[src/rtl/pdm_demod.sv]
// -----------------------------------------------------------------------------
// pdm_demod
//
// Decimates a 1-bit pulse-density-modulated stream to a PCM word by counting
// ones over a fixed window of 2^WINDOW_LOG2 sample ticks. A sample tick occurs
// once every CLK_DIV cycles of clk30. Each completed window is offered through
// a single-entry valid/ready output register.
//
// Parameters:
//   WINDOW_LOG2  window length is 2^WINDOW_LOG2 samples (2..16)
//   CLK_DIV      clk30 cycles per PDM sample (2..65535)
//
// Ports:
//   clk30      sole clock
//   rst        asynchronous active-high reset
//   pdm_in     asynchronous PDM bitstream (synchronised internally)
//   pcm_data   count of ones in the last window, 0..2^WINDOW_LOG2
//   pcm_valid  pcm_data holds an unconsumed result
//   pcm_ready  consumer accepts pcm_data when pcm_valid && pcm_ready
//   overrun    sticky flag: a completed window was dropped (cleared by rst)
//   pdm_clk    PDM clock for an external source (only with the macro below)
//
// Build option:
//   PDM_DEMOD_CLKOUT_EN  when defined, adds the registered pdm_clk output,
//                        low for the first CLK_DIV/2 counts of each sample
//                        period and high for the rest, so the source sees a
//                        rising edge mid-period and data is taken at period end.
// -----------------------------------------------------------------------------
module pdm_demod #(
  parameter int WINDOW_LOG2 = 8,
  parameter int CLK_DIV     = 10
) (
  input  logic                   clk30,
  input  logic                   rst,
  input  logic                   pdm_in,
  output logic [WINDOW_LOG2:0]   pcm_data,
  output logic                   pcm_valid,
  input  logic                   pcm_ready,
  output logic                   overrun
`ifdef PDM_DEMOD_CLKOUT_EN
  ,
  output logic                   pdm_clk
`endif
);

  localparam int DIV_W = (CLK_DIV > 1) ? $clog2(CLK_DIV) : 1;
  localparam logic [DIV_W-1:0]       DIV_LAST = DIV_W'(CLK_DIV - 1);
  localparam logic [DIV_W-1:0]       DIV_HALF = DIV_W'(CLK_DIV / 2);
  localparam logic [WINDOW_LOG2-1:0] IDX_LAST = '1;

  // Running count plus the current sample. The accumulator holds at most
  // 2^WINDOW_LOG2-1 before the last sample, so the extra bit never overflows.
  function automatic logic [WINDOW_LOG2:0] add_sample(
    input logic [WINDOW_LOG2:0] sum,
    input logic                 bit_in
  );
    return sum + {{WINDOW_LOG2{1'b0}}, bit_in};
  endfunction

  logic                   s1;
  logic                   s2;
  logic [DIV_W-1:0]       div_cnt;
  logic [DIV_W-1:0]       div_nxt;
  logic                   tick;
  logic [WINDOW_LOG2:0]   acc;
  logic [WINDOW_LOG2-1:0] idx;
  logic                   win_done;
  logic [WINDOW_LOG2:0]   result;
  logic                   load;

  assign tick     = (div_cnt == DIV_LAST);
  assign div_nxt  = tick ? '0 : div_cnt + DIV_W'(1);
  assign win_done = tick && (idx == IDX_LAST);
  assign result   = add_sample(acc, s2);
  // A finished window may enter the register when it is empty or being
  // drained on this very edge.
  assign load     = win_done && (!pcm_valid || pcm_ready);

  // ---- stage: input synchroniser ----
  always_ff @(posedge clk30 or posedge rst) begin
    if (rst) begin
      s1 <= 1'b0;
      s2 <= 1'b0;
    end else begin
      s1 <= pdm_in;
      s2 <= s1;
    end
  end

  // ---- stage: sample divider and window accumulator ----
  always_ff @(posedge clk30 or posedge rst) begin
    if (rst) begin
      div_cnt <= '0;
      acc     <= '0;
      idx     <= '0;
    end else begin
      div_cnt <= div_nxt;
      if (tick) begin
        idx <= idx + WINDOW_LOG2'(1);
        acc <= win_done ? '0 : result;
      end
    end
  end

  // ---- stage: output register and overrun flag ----
  always_ff @(posedge clk30 or posedge rst) begin
    if (rst) begin
      pcm_data  <= '0;
      pcm_valid <= 1'b0;
      overrun   <= 1'b0;
    end else begin
      if (load) begin
        pcm_data  <= result;
        pcm_valid <= 1'b1;
      end else if (win_done) begin
        overrun   <= 1'b1;
      end else if (pcm_valid && pcm_ready) begin
        pcm_valid <= 1'b0;
      end
    end
  end

`ifdef PDM_DEMOD_CLKOUT_EN
  // ---- stage: external PDM clock ----
  // Decoded from the next divider value so the flop tracks div_cnt exactly.
  always_ff @(posedge clk30 or posedge rst) begin
    if (rst) begin
      pdm_clk <= 1'b0;
    end else begin
      pdm_clk <= (div_nxt >= DIV_HALF);
    end
  end
`endif

endmodule

[config.mk]
export PLATFORM = ihp-sg13g2
export DESIGN_NAME = pdm_demod
export DESIGN_NICKNAME = d
export VERILOG_FILES = /design/src/rtl/pdm_demod.sv
export SDC_FILE = /design/constraint.sdc
export NUM_CORES = 1
export LEC_CHECK = 0
export ABC_AREA = 0
export BUFFER_PORTS_ARGS = -buffer_cell sg13g2_buf_4
export CAP_MARGIN = 20
export CORE_MARGIN = 22
export CORE_UTILIZATION = 55
export CTS_BUF_LIST = sg13g2_buf_4 sg13g2_buf_8 sg13g2_buf_16
export DETAILED_ROUTE_END_ITERATION = 12
export HOLD_SLACK_MARGIN = 0.12
export PLACE_DENSITY = 0.77
export SLEW_MARGIN = 30
export SYNTH_ARGS = -nofsm -noshare
export SYNTH_HDL_FRONTEND = slang
export SYNTH_SLANG_ARGS = --single-unit
[constraint.sdc]
create_clock -name clk30 -period 1.3 [get_ports clk30]
set_input_delay 0.195 -clock clk30 [delete_from_list [all_inputs] [get_ports clk30]]
set_output_delay 0.195 -clock clk30 [all_outputs]
set_load 0.1 [all_outputs]
[ihp-sg13g2_excerpts/config.mk]
# Some lines of ihp-sg13g2/config.mk
# A value set with ?= is a default, which the design's own settings replace.
export DONT_USE_CELLS += \
sg13g2_lgcp_1 \
sg13g2_sighold \
sg13g2_slgcp_1 \
sg13g2_dfrbp_2
export CORE_MARGIN ?= 17.5
export PLACE_DENSITY ?= 0.65
export MIN_ROUTING_LAYER    ?= Metal2
export MAX_ROUTING_LAYER    ?= Metal5
[ihp-sg13g2_excerpts/tech.lef]
# Some lines of ihp-sg13g2/lef/sg13g2_tech.lef
LAYER Metal2
  TYPE ROUTING ;
  DIRECTION VERTICAL ;
  PITCH 0.48 ;
  WIDTH 0.20 ;
END Metal2
LAYER Metal3
  TYPE ROUTING ;
  DIRECTION HORIZONTAL ;
  PITCH 0.42 ;
  WIDTH 0.20 ;
END Metal3
LAYER Metal4
  TYPE ROUTING ;
  DIRECTION VERTICAL ;
  PITCH 0.48 ;
  WIDTH 0.20 ;
END Metal4
LAYER Metal5
  TYPE ROUTING ;
  DIRECTION HORIZONTAL ;
  PITCH 0.42 ;
  WIDTH 0.20 ;
END Metal5
# Some lines of ihp-sg13g2/lef/sg13g2_stdcell.lef
SITE CoreSite
  CLASS CORE ;
  SIZE 0.48 BY 3.78 ;
END CoreSite
[ihp-sg13g2_excerpts/setRC.tcl]
# Some lines of ihp-sg13g2/setRC.tcl
# Resistance in kohm and capacitance in pF, per um of wire. Final timing uses extracted values instead.
set_layer_rc -layer Metal2 -resistance 2.53519E-03 -capacitance 1.69121E-04
set_layer_rc -layer Metal3 -resistance 1.54329E-03 -capacitance 1.82832E-04
set_layer_rc -layer Metal4 -resistance 6.31424E-04 -capacitance 1.66454E-04
set_layer_rc -layer Metal5 -resistance 6.84051E-04 -capacitance 8.57431E-05
set_wire_rc -signal -resistance 2.07259E-03 -capacitance 1.73072E-04
set_wire_rc -clock -resistance 2.48603E-03 -capacitance 1.44812E-04
[ihp-sg13g2_excerpts/cells.lib]
/* Excerpt of the cell library that the flow read, with its values unchanged. Cells: for some kinds
   of gate, the type with the most instances after synthesis of run 1. Some cells of the worst setup
   path after synthesis of run 1 are included. Delay tables are given for some arcs of that path. Of
   an arc's conditions, only those that set its delay on the path are kept. Other cells, attributes
   and tables are omitted. */
/* ihp-sg13g2/lib/sg13g2_stdcell_typ_1p20V_25C.lib */
library (sg13g2_stdcell_typ_1p20V_25C) {
  delay_model : table_lookup;
  capacitive_load_unit (1,pf);
  leakage_power_unit : "1pW";
  time_unit : "1ns";
  voltage_unit : "1V";
  input_threshold_pct_fall : 50;
  input_threshold_pct_rise : 50;
  nom_temperature : 25;
  nom_voltage : 1.2;
  output_threshold_pct_fall : 50;
  output_threshold_pct_rise : 50;
  slew_lower_threshold_pct_fall : 20;
  slew_lower_threshold_pct_rise : 20;
  slew_upper_threshold_pct_fall : 80;
  slew_upper_threshold_pct_rise : 80;
  operating_conditions (sg13g2_stdcell_typ_1p20V_25C) {
    process : 1;
    temperature : 25;
    voltage : 1.2;
  }
  lu_table_template (TIMING_DELAY_7x7ds1) {
    variable_1 : input_net_transition;
    variable_2 : total_output_net_capacitance;
  }
  cell (sg13g2_buf_4) {
    area : 14.5152;
    pin (X) {
      direction : "output";
      function : "A";
      max_capacitance : 1.2;
      timing () {
        related_pin : "A";
        timing_sense : positive_unate;
        timing_type : combinational;
        cell_rise (TIMING_DELAY_7x7ds1) {
          index_1 ("0.0186, 0.0966, 0.174, 0.3294, 0.6408, 1.263, 2.5074");
          index_2 ("0.001, 0.0936, 0.156, 0.2592, 0.432, 0.72, 1.2");
          values ( \
            "0.0708627, 0.146472, 0.190494, 0.262318, 0.382614, 0.582578, 0.915767", \
            "0.112562, 0.189354, 0.233147, 0.305124, 0.425221, 0.625319, 0.958699", \
            "0.142069, 0.221334, 0.264958, 0.336668, 0.456993, 0.657009, 0.989728", \
            "0.186016, 0.270647, 0.313167, 0.384914, 0.504516, 0.704125, 1.03711", \
            "0.250398, 0.343617, 0.387176, 0.458528, 0.576566, 0.774763, 1.10751", \
            "0.343592, 0.452729, 0.497676, 0.567669, 0.685707, 0.882699, 1.21466", \
            "0.476174, 0.609273, 0.659483, 0.731131, 0.84833, 1.04444, 1.3752" \
          );
        }
      }
    }
    pin (A) {
      direction : "input";
      capacitance : 0.00370215;
    }
  }
  cell (sg13g2_dfrbpq_1) {
    area : 48.9888;
    cell_leakage_power : 510.516;
    pin (Q) {
      direction : "output";
      function : "IQ";
      max_capacitance : 0.3;
    }
    pin (CLK) {
      direction : "input";
      capacitance : 0.00276968;
    }
    pin (D) {
      direction : "input";
      capacitance : 0.00141962;
    }
    pin (RESET_B) {
      direction : "input";
      capacitance : 0.00508666;
    }
    ff (IQ,IQN) {
      clear : "RESET_B'";
      clocked_on : "CLK";
      next_state : "D";
    }
  }
  cell (sg13g2_mux2_1) {
    area : 18.144;
    cell_leakage_power : 246.339;
    pin (X) {
      direction : "output";
      function : "(!S*A0)+(S*A1)";
      max_capacitance : 0.3;
      timing () {
        related_pin : "S";
        timing_sense : negative_unate;
        timing_type : combinational;
        when : "(A0 * !A1)";
        cell_fall (TIMING_DELAY_7x7ds1) {
          index_1 ("0.0186, 0.0966, 0.174, 0.3294, 0.6408, 1.263, 2.5074");
          index_2 ("0.001, 0.0234, 0.039, 0.0648, 0.108, 0.18, 0.3");
          values ( \
            "0.138607, 0.204684, 0.240811, 0.299048, 0.395457, 0.555442, 0.821987", \
            "0.171992, 0.237997, 0.274246, 0.332492, 0.428918, 0.58914, 0.855724", \
            "0.193266, 0.259153, 0.295551, 0.353757, 0.450214, 0.610351, 0.876965", \
            "0.223782, 0.289763, 0.326061, 0.384371, 0.480781, 0.640974, 0.90745", \
            "0.268417, 0.334422, 0.370815, 0.429111, 0.525507, 0.685743, 0.952196", \
            "0.330238, 0.396961, 0.433315, 0.491585, 0.588106, 0.748273, 1.01484", \
            "0.412935, 0.481315, 0.517845, 0.576458, 0.672935, 0.833431, 1.0999" \
          );
        }
      }
    }
    pin (A0) {
      direction : "input";
      capacitance : 0.00278055;
    }
    pin (A1) {
      direction : "input";
      capacitance : 0.00288461;
    }
    pin (S) {
      direction : "input";
      capacitance : 0.00505031;
    }
  }
  cell (sg13g2_nand2_1) {
    area : 7.2576;
    cell_leakage_power : 81.2456;
    pin (Y) {
      direction : "output";
      function : "!(A*B)";
      max_capacitance : 0.3;
    }
    pin (A) {
      direction : "input";
      capacitance : 0.00288593;
    }
    pin (B) {
      direction : "input";
      capacitance : 0.00297812;
    }
  }
  cell (sg13g2_xnor2_1) {
    area : 14.5152;
    cell_leakage_power : 194.767;
    pin (Y) {
      direction : "output";
      function : "!(A^B)";
      max_capacitance : 0.3;
    }
    pin (A) {
      direction : "input";
      capacitance : 0.00562179;
    }
    pin (B) {
      direction : "input";
      capacitance : 0.00508831;
    }
  }
}
# Yosys cells after proc, flatten, opt, wreduce, memory -nomap -nowiden
# Index checks and enable logic that the tools add are counted.
# word_totals
reg_bits	34
output_inout_bits	11
word_cells	28
in_bits	4
# classes
n_mux	5
n_reduce_logical	8
add_sub_neg	3
eq_ne	3
bitwise	1
# ops
cell	n
$add 9x1->9	1
$mux 9	1
$add 8x1->8 const B	1
$eq 8x8->1 const B	1
$add 4x1->4 const B	1
$eq 4x4->1 const B	1
$mux 4	1
$reduce_and 2->1	2
$logic_and 1x1->1	3
$mux 1	3
$ne 2x1->1 const B	1
$reduce_bool 2->1	1
$logic_not 1->1	1
$logic_or 1x1->1	1
$not 1->1	1

# Longest topological paths before layout
# Gate-level depths: netlist of run 1.
# logic_depth
depth_word	5
mapped_depth	5
depth_no_buf	4

# Worst setup path after synthesis of run 1
# No wires, ideal clock.
# synth_path
kind	flip-flop to flip-flop
from	register pcm_valid
to	register pcm_data[0]
required_time_ps	1174
path_buffers	1
period_less_slack_ps	1141
setup_slack_ps	159
path_stages_with_launch	5
t_arrival_ps	1015
path_cell_list	dfrbpq_1 nor2b_1 nand2b_2 buf_4 mux2_1
# synth_between
elab_chain_len	3
# synth_lines
item	line_no	rtl
from (decl)	37	output logic pcm_valid,
from (signal assigned)	109	pcm_valid <= 1'b0;
from (signal assigned)	114	pcm_valid <= 1'b1;
from (signal assigned)	118	pcm_valid <= 1'b0;
$logic_not 1->1	77	assign load = win_done && (!pcm_valid || pcm_ready);
$logic_or 1x1->1	77	
$logic_and 1x1->1	77	
to (signal assigned)	113	pcm_data <= result;
to (decl)	36	output logic [WINDOW_LOG2:0] pcm_data,
# Every way passes these cells.
# A chain may end at the register's enable or synchronous reset.

# Final worst setup path of run 1
# layout_path
from	register acc[2]
to	register pcm_data[8]
# layout_between
elab_chain_len	1
# layout_lines
item	line_no	rtl
from (decl)	65	logic [WINDOW_LOG2:0] acc;
from (signal assigned)	100	acc <= win_done ? '0 : result;
$add 9x1->9	57	return sum + {{WINDOW_LOG2{1'b0}}, bit_in};
# Every way passes these cells.

# Cells and area after synthesis of run 1, for the excerpt's cell types
# synth_cells_by_type
lib_cell	n	total_area_um2
dfrbpq_1	34	1665.6
xnor2_1	15	217.7
nand2_1	15	108.9
mux2_1	10	181.4
buf_4	1	14.5
other types (20)	73	738.4
all cells	148	2926.6

# Cell delays on the worst setup path before layout of run 1
# No wires, ideal clock.
# synth_launch
kind	flip-flop to flip-flop
launch_clock_arrival_ns	0.0000
# synth_path_arcs
lib_cell	pins	edge_in_out	input_transition_ns	output_load_pF	cell_delay_ns	t_out_ns
dfrbpq_1	CLK -> Q	rise -> rise	0.0000	0.1023	0.4314	0.4314
nor2b_1	B_N -> Y	rise -> rise	0.4194	0.0072	0.2068	0.6383
nand2b_2	A_N -> Y	rise -> rise	0.0828	0.0039	0.1046	0.7429
buf_4	A -> X	rise -> rise	0.0293	0.0459	0.1133	0.8562
mux2_1	S -> X	rise -> fall	0.0620	0.0014	0.1584	1.0147
# synth_path_end
t_arrival_ns	1.0147
required_time_ns	1.1739
setup_slack_ns	0.1593

==> results of run 1 <==
[sequential cells by signal, summed over array words and instances, names as in the netlist]
register,cells
acc,9
s1,1
s2,1
pcm_valid,1
div_cnt,4
idx,8
overrun,1
pcm_data,9
[metrics by stage]
| step | hold WS [ps] | util (%) |
|---|---|---|
| 2_1_floorplan | 183.6 | - |
| 3_3_place_gp | 183.9 | 62.29 |
| 3_5_place_dp | 185.6 | 62.29 |
| 4_1_cts | 192.2 | 65.74 |
| 5_1_grt | 188.0 | 65.74 |
| 6_report | 188.9 | 65.74 |
[path summary, 6_finish.rpt]
check,slack (ps),to,depth (start not counted),start
worst max-delay path,180,pcm_data[8],5,acc[2]
worst min-delay path,190,s2,0,s1
worst max register to register,180,pcm_data[8],5,acc[2]
worst min register to register,190,s2,0,s1
max in group asynchronous,670,acc[6],4,rst
min in group asynchronous,310,overrun,2,rst
[placed cells by master (no fill, tap or decap), drive strengths merged, types with 6 or more instances in the layout]
master	count
nand4	7
inv	13
buf	41
dfrbpq	34
xnor2	15
nand3	11
nand2b	6
mux2	10
nand2	15
[power by group]
| part | internal (mW) | total, mW | switching, mW |
|---|---|---|---|
| Clock | 0.267 | 0.519 | 0.252 |
| Combinational | 0.0258 | 0.0554 | 0.0295 |
| Sequential | 1.40 | 1.41 | 0.00538 |
[kinds of logic (layout without fill, tap and decap cells)]
| logic type | after synthesis | in the layout | share of synthesized area, % |
|---|---|---|---|
| DFF | 34 | 34 | 56.91 |
| AOI/OAI and AO/OA | 13 | 13 | 4.647 |
| and+or+nand+nor | 62 | 62 | 20.77 |
| xor gates and xnor gates | 18 | 18 | 8.928 |
| muxes | 10 | 10 | 6.200 |
| buffers and inverters | 11 | 55 | 2.542 |
[routing by layer]
| metal | routed length [µm] | share of wire [%] | up-vias |
|---|---|---|---|
| Metal1 | - | - | 629 |
| Metal3 | 1909 | 42 | 29 |
| Metal2 | 2544 | 56 | 548 |
| Metal5 | 0 | 0 | - |
| Metal4 | 83 | 1.8 | 0 |
[worst max-delay path, stage by stage (launching register included)]
cell	delay, ps
dfrbpq_1	250
nand4_1	190
buf_1	140
nor3_1	170
xor2_1	140
mux2_1	110
[area by class of cell]
type | count | area share, %
clock inverter | 6 | 0.9544
clock buffer | 9 | 3.818
inverter | 7 | 1.113
sequential | 34 | 48.67
multi-input combinational | 103 | 34.68
timing repair buffer | 33 | 10.76
==> run summary, run 1 <==
Status = finished clean
Max-cap viol count = 0
Clk root buf = buf_4
Total GRT Usage = 5.106%
Placed cell area = 3242 µm²
Aggregate routed wire length = 4.537 mm
Skew-Pair Late Insertion Delay = 230 ps
Worst-path maximum fanout = 6
Filler cells = 250
RePlAce Congestion = 0.4856
Final instance area = 3422 µm²
Final Hold Fails = 0
Register bit total from synthesis = 34
# clock sinks = 34
Post-Syn Area per Cell = 19.77 µm²
Worst-path clk slew = 40 ps
Drt wl/cell = 23.63 µm
Synth-to-Final Area Change = 16.93%
VDD IR max = 0.005225 V
N_diodes = 0
Multi-input gate area = 1187 µm²
Register area = 1666 µm²
Register area share after synthesis = 56.91%
Dominant synthesized flop cell = dfrbpq_1
Drt pass-1 iters = 4
GR Overflow Total = 0
Tot Pwr = 1.980 mW
Vias per cell = 6.281
Max-fanout violation count = 0
Routed via count = 1,206
Area of the mapped netlist = 2927 µm²
Buffers on Ports = 14
WS Path Type = reg -> reg
Busiest grt layer = Metal2
Starting Density = 56.22%
DRC marker count from the first detailed-route iteration = 62
Req. time, crit path = 1410 ps
Die area = 13,680 µm²
Metal3 Usage GRT = 7.315%
Share of cells above drive strength 1 = 14.58%
Final net count = 192
Placed cells = 176
Post-CTS Resized = 0
Initial antenna violation count = 0
CTS Buffer Depth = 2
Core Rows = 19
Skew final = 8.416 ps
Post-synth top cells = dfrbpq_1, nand2_1, xnor2_1, nand3_1, mux2_1
Syn. warnings = 1
Maximum number of pins on one net before global-route repair = 9
Pwr Density = 578.7 nW/µm²
Number of global-route vias before repair = 1,193
Metal2 usage = 13.98%
Postcts setup bufs = 0
Period utilization = 86.01%
Num tapcells = 0
Worst path arrival time = 1230 ps
Metal4 usage = 0%
Synth area leaders = dfrbpq_1, xnor2_1, mux2_1
CTS tree = built
Die Width = 116.9 µm
Dpl ws = 189.8 ps
Setup TNS = 0 ps
Final WS setup = 181.9 ps
CTS hold repair buffers = 1
Fmax = 0.8944 GHz
CTS buffer count = 9
RSZ-0062 raised after global routing = false
Distinct cells, synth = 25
Least-Margin Pin Slew = 246.9 ps
Syn Nets = 152
Worst hold path class = reg -> reg
H-tree Lvls = 3
Mapped Cells = 148
Tmin final = 1118 ps
Final setup violation count = 0
Area share of the largest cell type after synthesis = 56.91%
CP endpoint kind = register
Count leader, synth = dfrbpq_1
Startpoint types = register
ANT nets after route = 0
Slew Limit Fails = 0
First-pass GRT wire length = 7.401 mm
Ports = 15
DRC = 0
DP HPWL = 3.370 mm
Largest area contributor in the netlist = dfrbpq_1
Core area = 5206 µm²
Die height = 116.9 µm
Slew headroom = 90.15%
Lkg Pwr = 133.1 nW
Final instance count without filler cells = 192
Power figures use the tool's default switching activity.
==> inputs of run 2 (changes only) <==
--- a/config.mk
+++ b/config.mk
@@ -8,12 +8,15 @@
 export ABC_AREA = 0
 export BUFFER_PORTS_ARGS = -buffer_cell sg13g2_buf_4
 export CAP_MARGIN = 20
+export CELL_PAD_IN_SITES_DETAIL_PLACEMENT = 1
+export CELL_PAD_IN_SITES_GLOBAL_PLACEMENT = 1
 export CORE_MARGIN = 22
-export CORE_UTILIZATION = 55
+export CORE_UTILIZATION = 48
 export CTS_BUF_LIST = sg13g2_buf_4 sg13g2_buf_8 sg13g2_buf_16
 export DETAILED_ROUTE_END_ITERATION = 12
 export HOLD_SLACK_MARGIN = 0.12
-export PLACE_DENSITY = 0.77
+export PLACE_DENSITY_LB_ADDON = 0.1
+export REMOVE_ABC_BUFFERS = 1
 export SLEW_MARGIN = 30
 export SYNTH_ARGS = -nofsm -noshare
 export SYNTH_HDL_FRONTEND = slang
==> run 2 against run 1 <==
Compared with the run above:
- critical endpoint is now acc[4]
- wire length is 4.3% higher
- final cell count rose by 0.52%
- non-clock buffer count increased by 1
- die area up 9.0%
- highest routed layer unchanged
- flip-flop and latch count is the same
==> run summary, run 2 (synthesis gave the netlist of run 1 again) <==
Status = finished clean (unchanged)
Highest Signal Layer = Metal4 (unchanged)
# clock sinks = 34 (unchanged)
Vias per cell = 5.922 (was 6.281)
Placed cell area = 3248 µm² (was 3242 µm²)
Starting Density = 49.78% (was 56.22%)
CP endpoint kind = register (unchanged)
DP HPWL = 3.580 mm (was 3.370 mm)
CTS Buffer Depth = 2 (unchanged)
Initial antenna violation count = 0 (unchanged)
Postcts setup bufs = 0 (unchanged)
Routed via count = 1,143 (was 1,206)
Die area = 14,900 µm² (was 13,680 µm²)
Drt wl/cell = 24.52 µm (was 23.63 µm)
Period utilization = 88.45% (was 86.01%)
N_diodes = 0 (unchanged)
Pint = 1.694 mW (was 1.693 mW)
R2R Setup Slk = 150 ps (was 180 ps)
Total GRT Usage = 4.871% (was 5.106%)
Most frequent cells in the layout = dfrbpq_1, buf_4, buf_1, xnor2_1, nand2_1 (unchanged)
Die Width = 122.1 µm (was 116.9 µm)
Util after Layout = 58.33% (was 65.74%)
Setup TNS = 0 ps (unchanged)
Startpoint types = register (unchanged)
Filler cells = 366 (was 250)
Number of global-route vias before repair = 1,230 (was 1,193)
Fmax = 0.8697 GHz (was 0.8944 GHz)
Crit path launch = div_cnt[1] (was acc[2])
Max-cap viol count = 0 (unchanged)
Ports = 15 (unchanged)
Sw frac = 14.57% (was 14.49%)
Core Rows = 20 (was 19)
H-tree Lvls = 3 (unchanged)
Slew Limit Fails = 0 (unchanged)
HP Start = s1 (unchanged)
Num tapcells = 0 (unchanged)
Final instance area = 3429 µm² (was 3422 µm²)
Tot Pwr = 1.983 mW (was 1.980 mW)
Skew final = 3.319 ps (was 8.416 ps)
Maximum number of pins on one net before global-route repair = 9 (unchanged)
Reg2Reg Depth = 6 (was 5)
ANT nets after route = 0 (unchanged)
DRC = 0 (unchanged)
Final Hold Fails = 0 (unchanged)
Hold Path Cell Cnt = 0 (unchanged)
CTS tree = built (unchanged)
Req. time, crit path = 1400 ps (was 1410 ps)
Biggest regs = acc (9), pcm_data (9), idx (8) (unchanged)
Buffers on Ports = 14 (unchanged)
Skew-Pair Late Insertion Delay = 220 ps (was 230 ps)
Worst-path maximum fanout = 6 (unchanged)
WHS Endpoint = s2 (unchanged)
Crit Reg-Reg Endpoint = acc[4] (was pcm_data[8])
Slew headroom = 90.58% (was 90.15%)
DRC marker count from the first detailed-route iteration = 60 (was 62)
Aggregate routed wire length = 4.732 mm (was 4.537 mm)
Worst-path clk slew = 40 ps (about the same)
P_sw = 0.2889 mW (was 0.2869 mW)
Least-Margin Pin Slew = 236.3 ps (was 246.9 ps)
Commonest non-fill, non-tap cell in the layout = dfrbpq_1 (unchanged)
Pwr Density = 578.2 nW/µm² (was 578.7 nW/µm²)
Synth-to-Final Area Change = 17.17% (was 16.93%)
Gate power share = 2.9% (was 2.8%)
Tmin final = 1150 ps (was 1118 ps)
Share of cells above drive strength 1 = 14.51% (was 14.58%)
Clk root buf = buf_4 (unchanged)
CTS buffer count = 9 (unchanged)
WS Path Type = reg -> reg (unchanged)
Lkg Pwr = 158.9 nW (was 133.1 nW)
Worst path arrival time = 1250 ps (was 1230 ps)
Clock share of power = 26.3% (was 26.2%)
Die height = 122.1 µm (was 116.9 µm)
Metal2 wire length = 2.840 mm (was 2.544 mm)
RSZ-0062 raised after global routing = false (unchanged)
GR Overflow Total = 0 (unchanged)
Worst hold path class = reg -> reg (unchanged)
Share of power burned in registers = 70.8% (was 71.0%)
First-pass GRT wire length = 7.574 mm (was 7.401 mm)
Final net count = 193 (was 192)
RePlAce Congestion = 0.4531 (was 0.4856)
FF-to-FF Start = div_cnt[1] (was acc[2])
Max-fanout violation count = 0 (unchanged)
Metal3 WL post-DR = 1.841 mm (was 1.909 mm)
Final setup violation count = 0 (unchanged)
Drt pass-1 iters = 4 (unchanged)
Core area = 5879 µm² (was 5206 µm²)
WL Metal4 = 50 µm (was 83 µm)
VDD IR max = 0.003278 V (was 0.005225 V)
## run 2: metrics by stage
step	worst slack (ps)	hold WS, ps	cells
global placement	166.8	187.2	177
detailed placement	123.2	194.7	177
floorplan	86.93	183.6	144
finish	150.2	202.1	193
CTS	115.7	199.3	193
global route	32.34	199.3	193
## run 2: final cells by class
class | count | area, µm² | share of cell area (%)
Clock buffer | 9 | 130.6 | 3.810
Clock inverter | 6 | 32.66 | 0.9524
Inverter | 7 | 38.10 | 1.111
Multi-Input combinational cell | 103 | 1187 | 34.60
Sequential cell | 34 | 1666 | 48.57
Timing Repair Buffer | 34 | 375.6 | 10.95
## run 2: worst max-delay path, cell delays in order, from the launching register on
cell      delay, ps
dfrbpq_1        220
nand2b_2        170
nor4_2          190
buf_2           150
buf_1           130
or4_1           110
nand3_1          70
## run 2: repair_timing
item | in CTS | in global routing
resized for setup | 0 | 1
hold buffers | 1 | 0
setup endpoints to repair | 0 | 3
hold endpoints to repair | 1 | 0
## run 2: worst max-delay path by stage
stage / slack, ps / to
finish: 150 / acc[4]
global route: 30 / acc[5]
CTS: 120 / acc[1]
detailed placement: 120 / acc[1]
global placement: 170 / acc[5]
floorplan: 90 / pcm_data[0]
## run 2: routing by layer
| metal | vias to the layer above | global-route usage [%] |
|---|---|---|
| Metal5 | - | 0 |
| Metal4 | 0 | 0 |
| Metal3 | 10 | 6.754 |
| Metal2 | 502 | 13.63 |
| Metal1 | 631 | - |
## run 2: power by group through the flow
stage | clock, mW | combinational (mW) | sequential [mW]
floorplan | 0 | 0.0302 | 1.42
global placement | 0 | 0.0553 | 1.42
detailed placement | 0 | 0.0565 | 1.42
CTS | 0.538 | 0.0587 | 1.40
global route | 0.582 | 0.0637 | 1.40
finish | 0.521 | 0.0578 | 1.40
==> inputs of run 3 (changes only) <==
--- a/config.mk
+++ b/config.mk
@@ -10,7 +10,7 @@
 export CAP_MARGIN = 20
 export CELL_PAD_IN_SITES_DETAIL_PLACEMENT = 1
 export CELL_PAD_IN_SITES_GLOBAL_PLACEMENT = 1
-export CORE_MARGIN = 22
+export CORE_MARGIN = 17
 export CORE_UTILIZATION = 48
 export CTS_BUF_LIST = sg13g2_buf_4 sg13g2_buf_8 sg13g2_buf_16
 export DETAILED_ROUTE_END_ITERATION = 12
==> run 3 against run 2 <==
Compared with the run above:
- sequential share of layout area increased by 0.52 points
- count of clock-buffer cells in the layout unchanged
- combinational power decreased by 16%
- design area decreased by 1.1%
- hold slack got worse by 1.3 ps
- first-iteration DRC count decreased by 27%
- maximum frequency decreased by 2.0%
- clock power increased by 0.8%
- power decreased by 0.16%
- critical endpoint is now acc[5]
- largest cell class unchanged
==> run summary, run 3 (synthesis gave the netlist of run 1 again) <==
R2R Setup Slk = 130 ps (was 150 ps)
Worst-path clk slew = 40 ps (about the same)
Most frequent cells in the layout = dfrbpq_1, buf_4, xnor2_1, nand2_1, buf_1 (was dfrbpq_1, buf_4, buf_1, xnor2_1, nand2_1)
CTS tree = built (unchanged)
Worst path max stage delay = 220 ps (about the same)
# clock sinks = 34 (unchanged)
Num tapcells = 0 (unchanged)
Die area = 12,560 µm² (was 14,900 µm²)
Routed via count = 1,173 (was 1,143)
Skew-Pair Late Insertion Delay = 230 ps (was 220 ps)
CTS buffer count = 9 (unchanged)
Crit Reg-Reg Endpoint = acc[5] (was acc[4])
Starting Density = 49.78% (unchanged)
Reg2Reg Depth = 6 (unchanged)
Worst hold path class = reg -> reg (unchanged)
Die Width = 112.1 µm (was 122.1 µm)
DRC = 0 (unchanged)
Maximum number of pins on one net before global-route repair = 9 (unchanged)
Worst path slowest cell = dfrbpq_1 (unchanged)
Lkg Pwr = 157.3 nW (was 158.9 nW)
Biggest regs = acc (9), pcm_data (9), idx (8) (unchanged)
Commonest non-fill, non-tap cell in the layout = dfrbpq_1 (unchanged)
Skew final = 4.664 ps (was 3.319 ps)
Fmax = 0.8527 GHz (was 0.8697 GHz)
Number of global-route vias before repair = 1,211 (was 1,230)
Final Hold Fails = 0 (unchanged)
CP endpoint kind = register (unchanged)
Drt wl/cell = 24.54 µm (was 24.52 µm)
Max-fanout violation count = 0 (unchanged)
Startpoint types = register (unchanged)
CTS Buffer Depth = 2 (unchanged)
Tmin final = 1173 ps (was 1150 ps)
ANT nets after route = 0 (unchanged)
Req. time, crit path = 1400 ps (about the same)
N_diodes = 0 (unchanged)
Final WS setup = 127.2 ps (was 150.2 ps)
Die height = 112.1 µm (was 122.1 µm)
H-tree Lvls = 3 (unchanged)
Status = finished clean (unchanged)
Setup TNS = 0 ps (unchanged)
Ports = 15 (unchanged)
Final net count = 190 (was 193)
Aggregate routed wire length = 4.662 mm (was 4.732 mm)
Slew Limit Fails = 0 (unchanged)
Core area = 5879 µm² (unchanged)
Drt pass-1 iters = 4 (unchanged)
Initial antenna violation count = 0 (unchanged)
Cell Chain, Critical Path = nand2b_1 -> nor4_2 -> buf_2 -> buf_1 -> or4_1 -> nand3_1 (was nand2b_2 -> nor4_2 -> buf_2 -> buf_1 -> or4_1 -> nand3_1)
Buffers on Ports = 14 (unchanged)
Worst path arrival time = 1280 ps (was 1250 ps)
Least-Margin Pin Slew = 259.1 ps (was 236.3 ps)
DRC marker count from the first detailed-route iteration = 44 (was 60)
VDD IR max = 0.004063 V (was 0.003278 V)
Postcts setup bufs = 0 (unchanged)
Total GRT Usage = 5.745% (was 4.871%)
Clk root buf = buf_4 (unchanged)
RSZ-0062 raised after global routing = false (unchanged)
RePlAce Congestion = 0.4355 (was 0.4531)
First-pass GRT wire length = 7.603 mm (was 7.574 mm)
Max-cap viol count = 0 (unchanged)
HP Start = s1 (unchanged)
WHS Endpoint = s2 (unchanged)
Worst-path maximum fanout = 6 (unchanged)
Share of cells above drive strength 1 = 14.74% (was 14.51%)
Core Rows = 20 (unchanged)
GR Overflow Total = 0 (unchanged)
Hold Path Cell Cnt = 0 (unchanged)
FF-to-FF Start = div_cnt[2] (was div_cnt[1])
Slew headroom = 89.66% (was 90.58%)
WS Path Type = reg -> reg (unchanged)
Pwr Density = 583.5 nW/µm² (was 578.2 nW/µm²)
Final setup violation count = 0 (unchanged)
DP HPWL = 3.490 mm (was 3.580 mm)
Vias per cell = 6.174 (was 5.922)
Dpl ws = 104.1 ps (was 123.2 ps)
Synth-to-Final Area Change = 15.93% (was 17.17%)
Period utilization = 90.21% (was 88.45%)
run 3: metal layers:
metal	part of all wire, %	track usage, %	wire, µm
Metal5	0	0	0
Metal4	0.99	0	46
Metal3	39	7.920	1813
Metal2	60	16.09	2802
run 3: power by group:
part | switching, mW | total, mW | internal, mW
Sequential | 0.00604 | 1.41 | 1.40
Clock | 0.257 | 0.525 | 0.267
Combinational | 0.0268 | 0.0488 | 0.0221
Total | 0.290 | 1.98 | 1.69
run 3: worst max path at each step:
| stage | from | to | slack [ps] |
|---|---|---|---|
| 2_1_floorplan | idx[2] | pcm_data[0] | 90 |
| 3_3_place_gp | div_cnt[1] | acc[5] | 160 |
| 3_5_place_dp | div_cnt[2] | acc[5] | 100 |
| 4_1_cts | div_cnt[2] | acc[5] | 90 |
| 5_1_grt | idx[2] | acc[5] | 10 |
| 6_report | div_cnt[2] | acc[5] | 130 |
run 3: stage by stage:
step	util, %	hold slack (ps)	power [mW]	area, µm²	std cells
6_report	57.72	200.8	1.980	3393	190
5_1_grt	57.72	181.6	2.046	3393	190
4_1_cts	57.69	194.2	1.996	3391	190
3_5_place_dp	54.63	189.8	1.470	3211	174
3_3_place_gp	54.63	185.2	1.469	3211	174
2_1_floorplan	-	183.6	1.452	2890	144
run 3: critical path, delay by kind of cell (launching register included):
family,cells,cell delay [ps]
buf+inv,2,280
flops,1,220
simple gates,4,550
run 3: cell type report:
| class | instances | area, µm² |
|---|---|---|
| multi-input combinational | 103 | 1187 |
| inverter | 7 | 38.10 |
| clock inverter | 6 | 32.66 |
| sequential | 34 | 1666 |
| fill | 379 | 2486 |
| timing repair buffer | 31 | 339.3 |
| clock buffer | 9 | 130.6 |
run 3: timing repair:
| action | in CTS | in global routing |
|---|---|---|
| gates resized for setup | 0 | 1 |
| setup endpoints to repair | 0 | 2 |
| hold buffers | 1 | 0 |
| hold endpoints to repair | 1 | 0 |
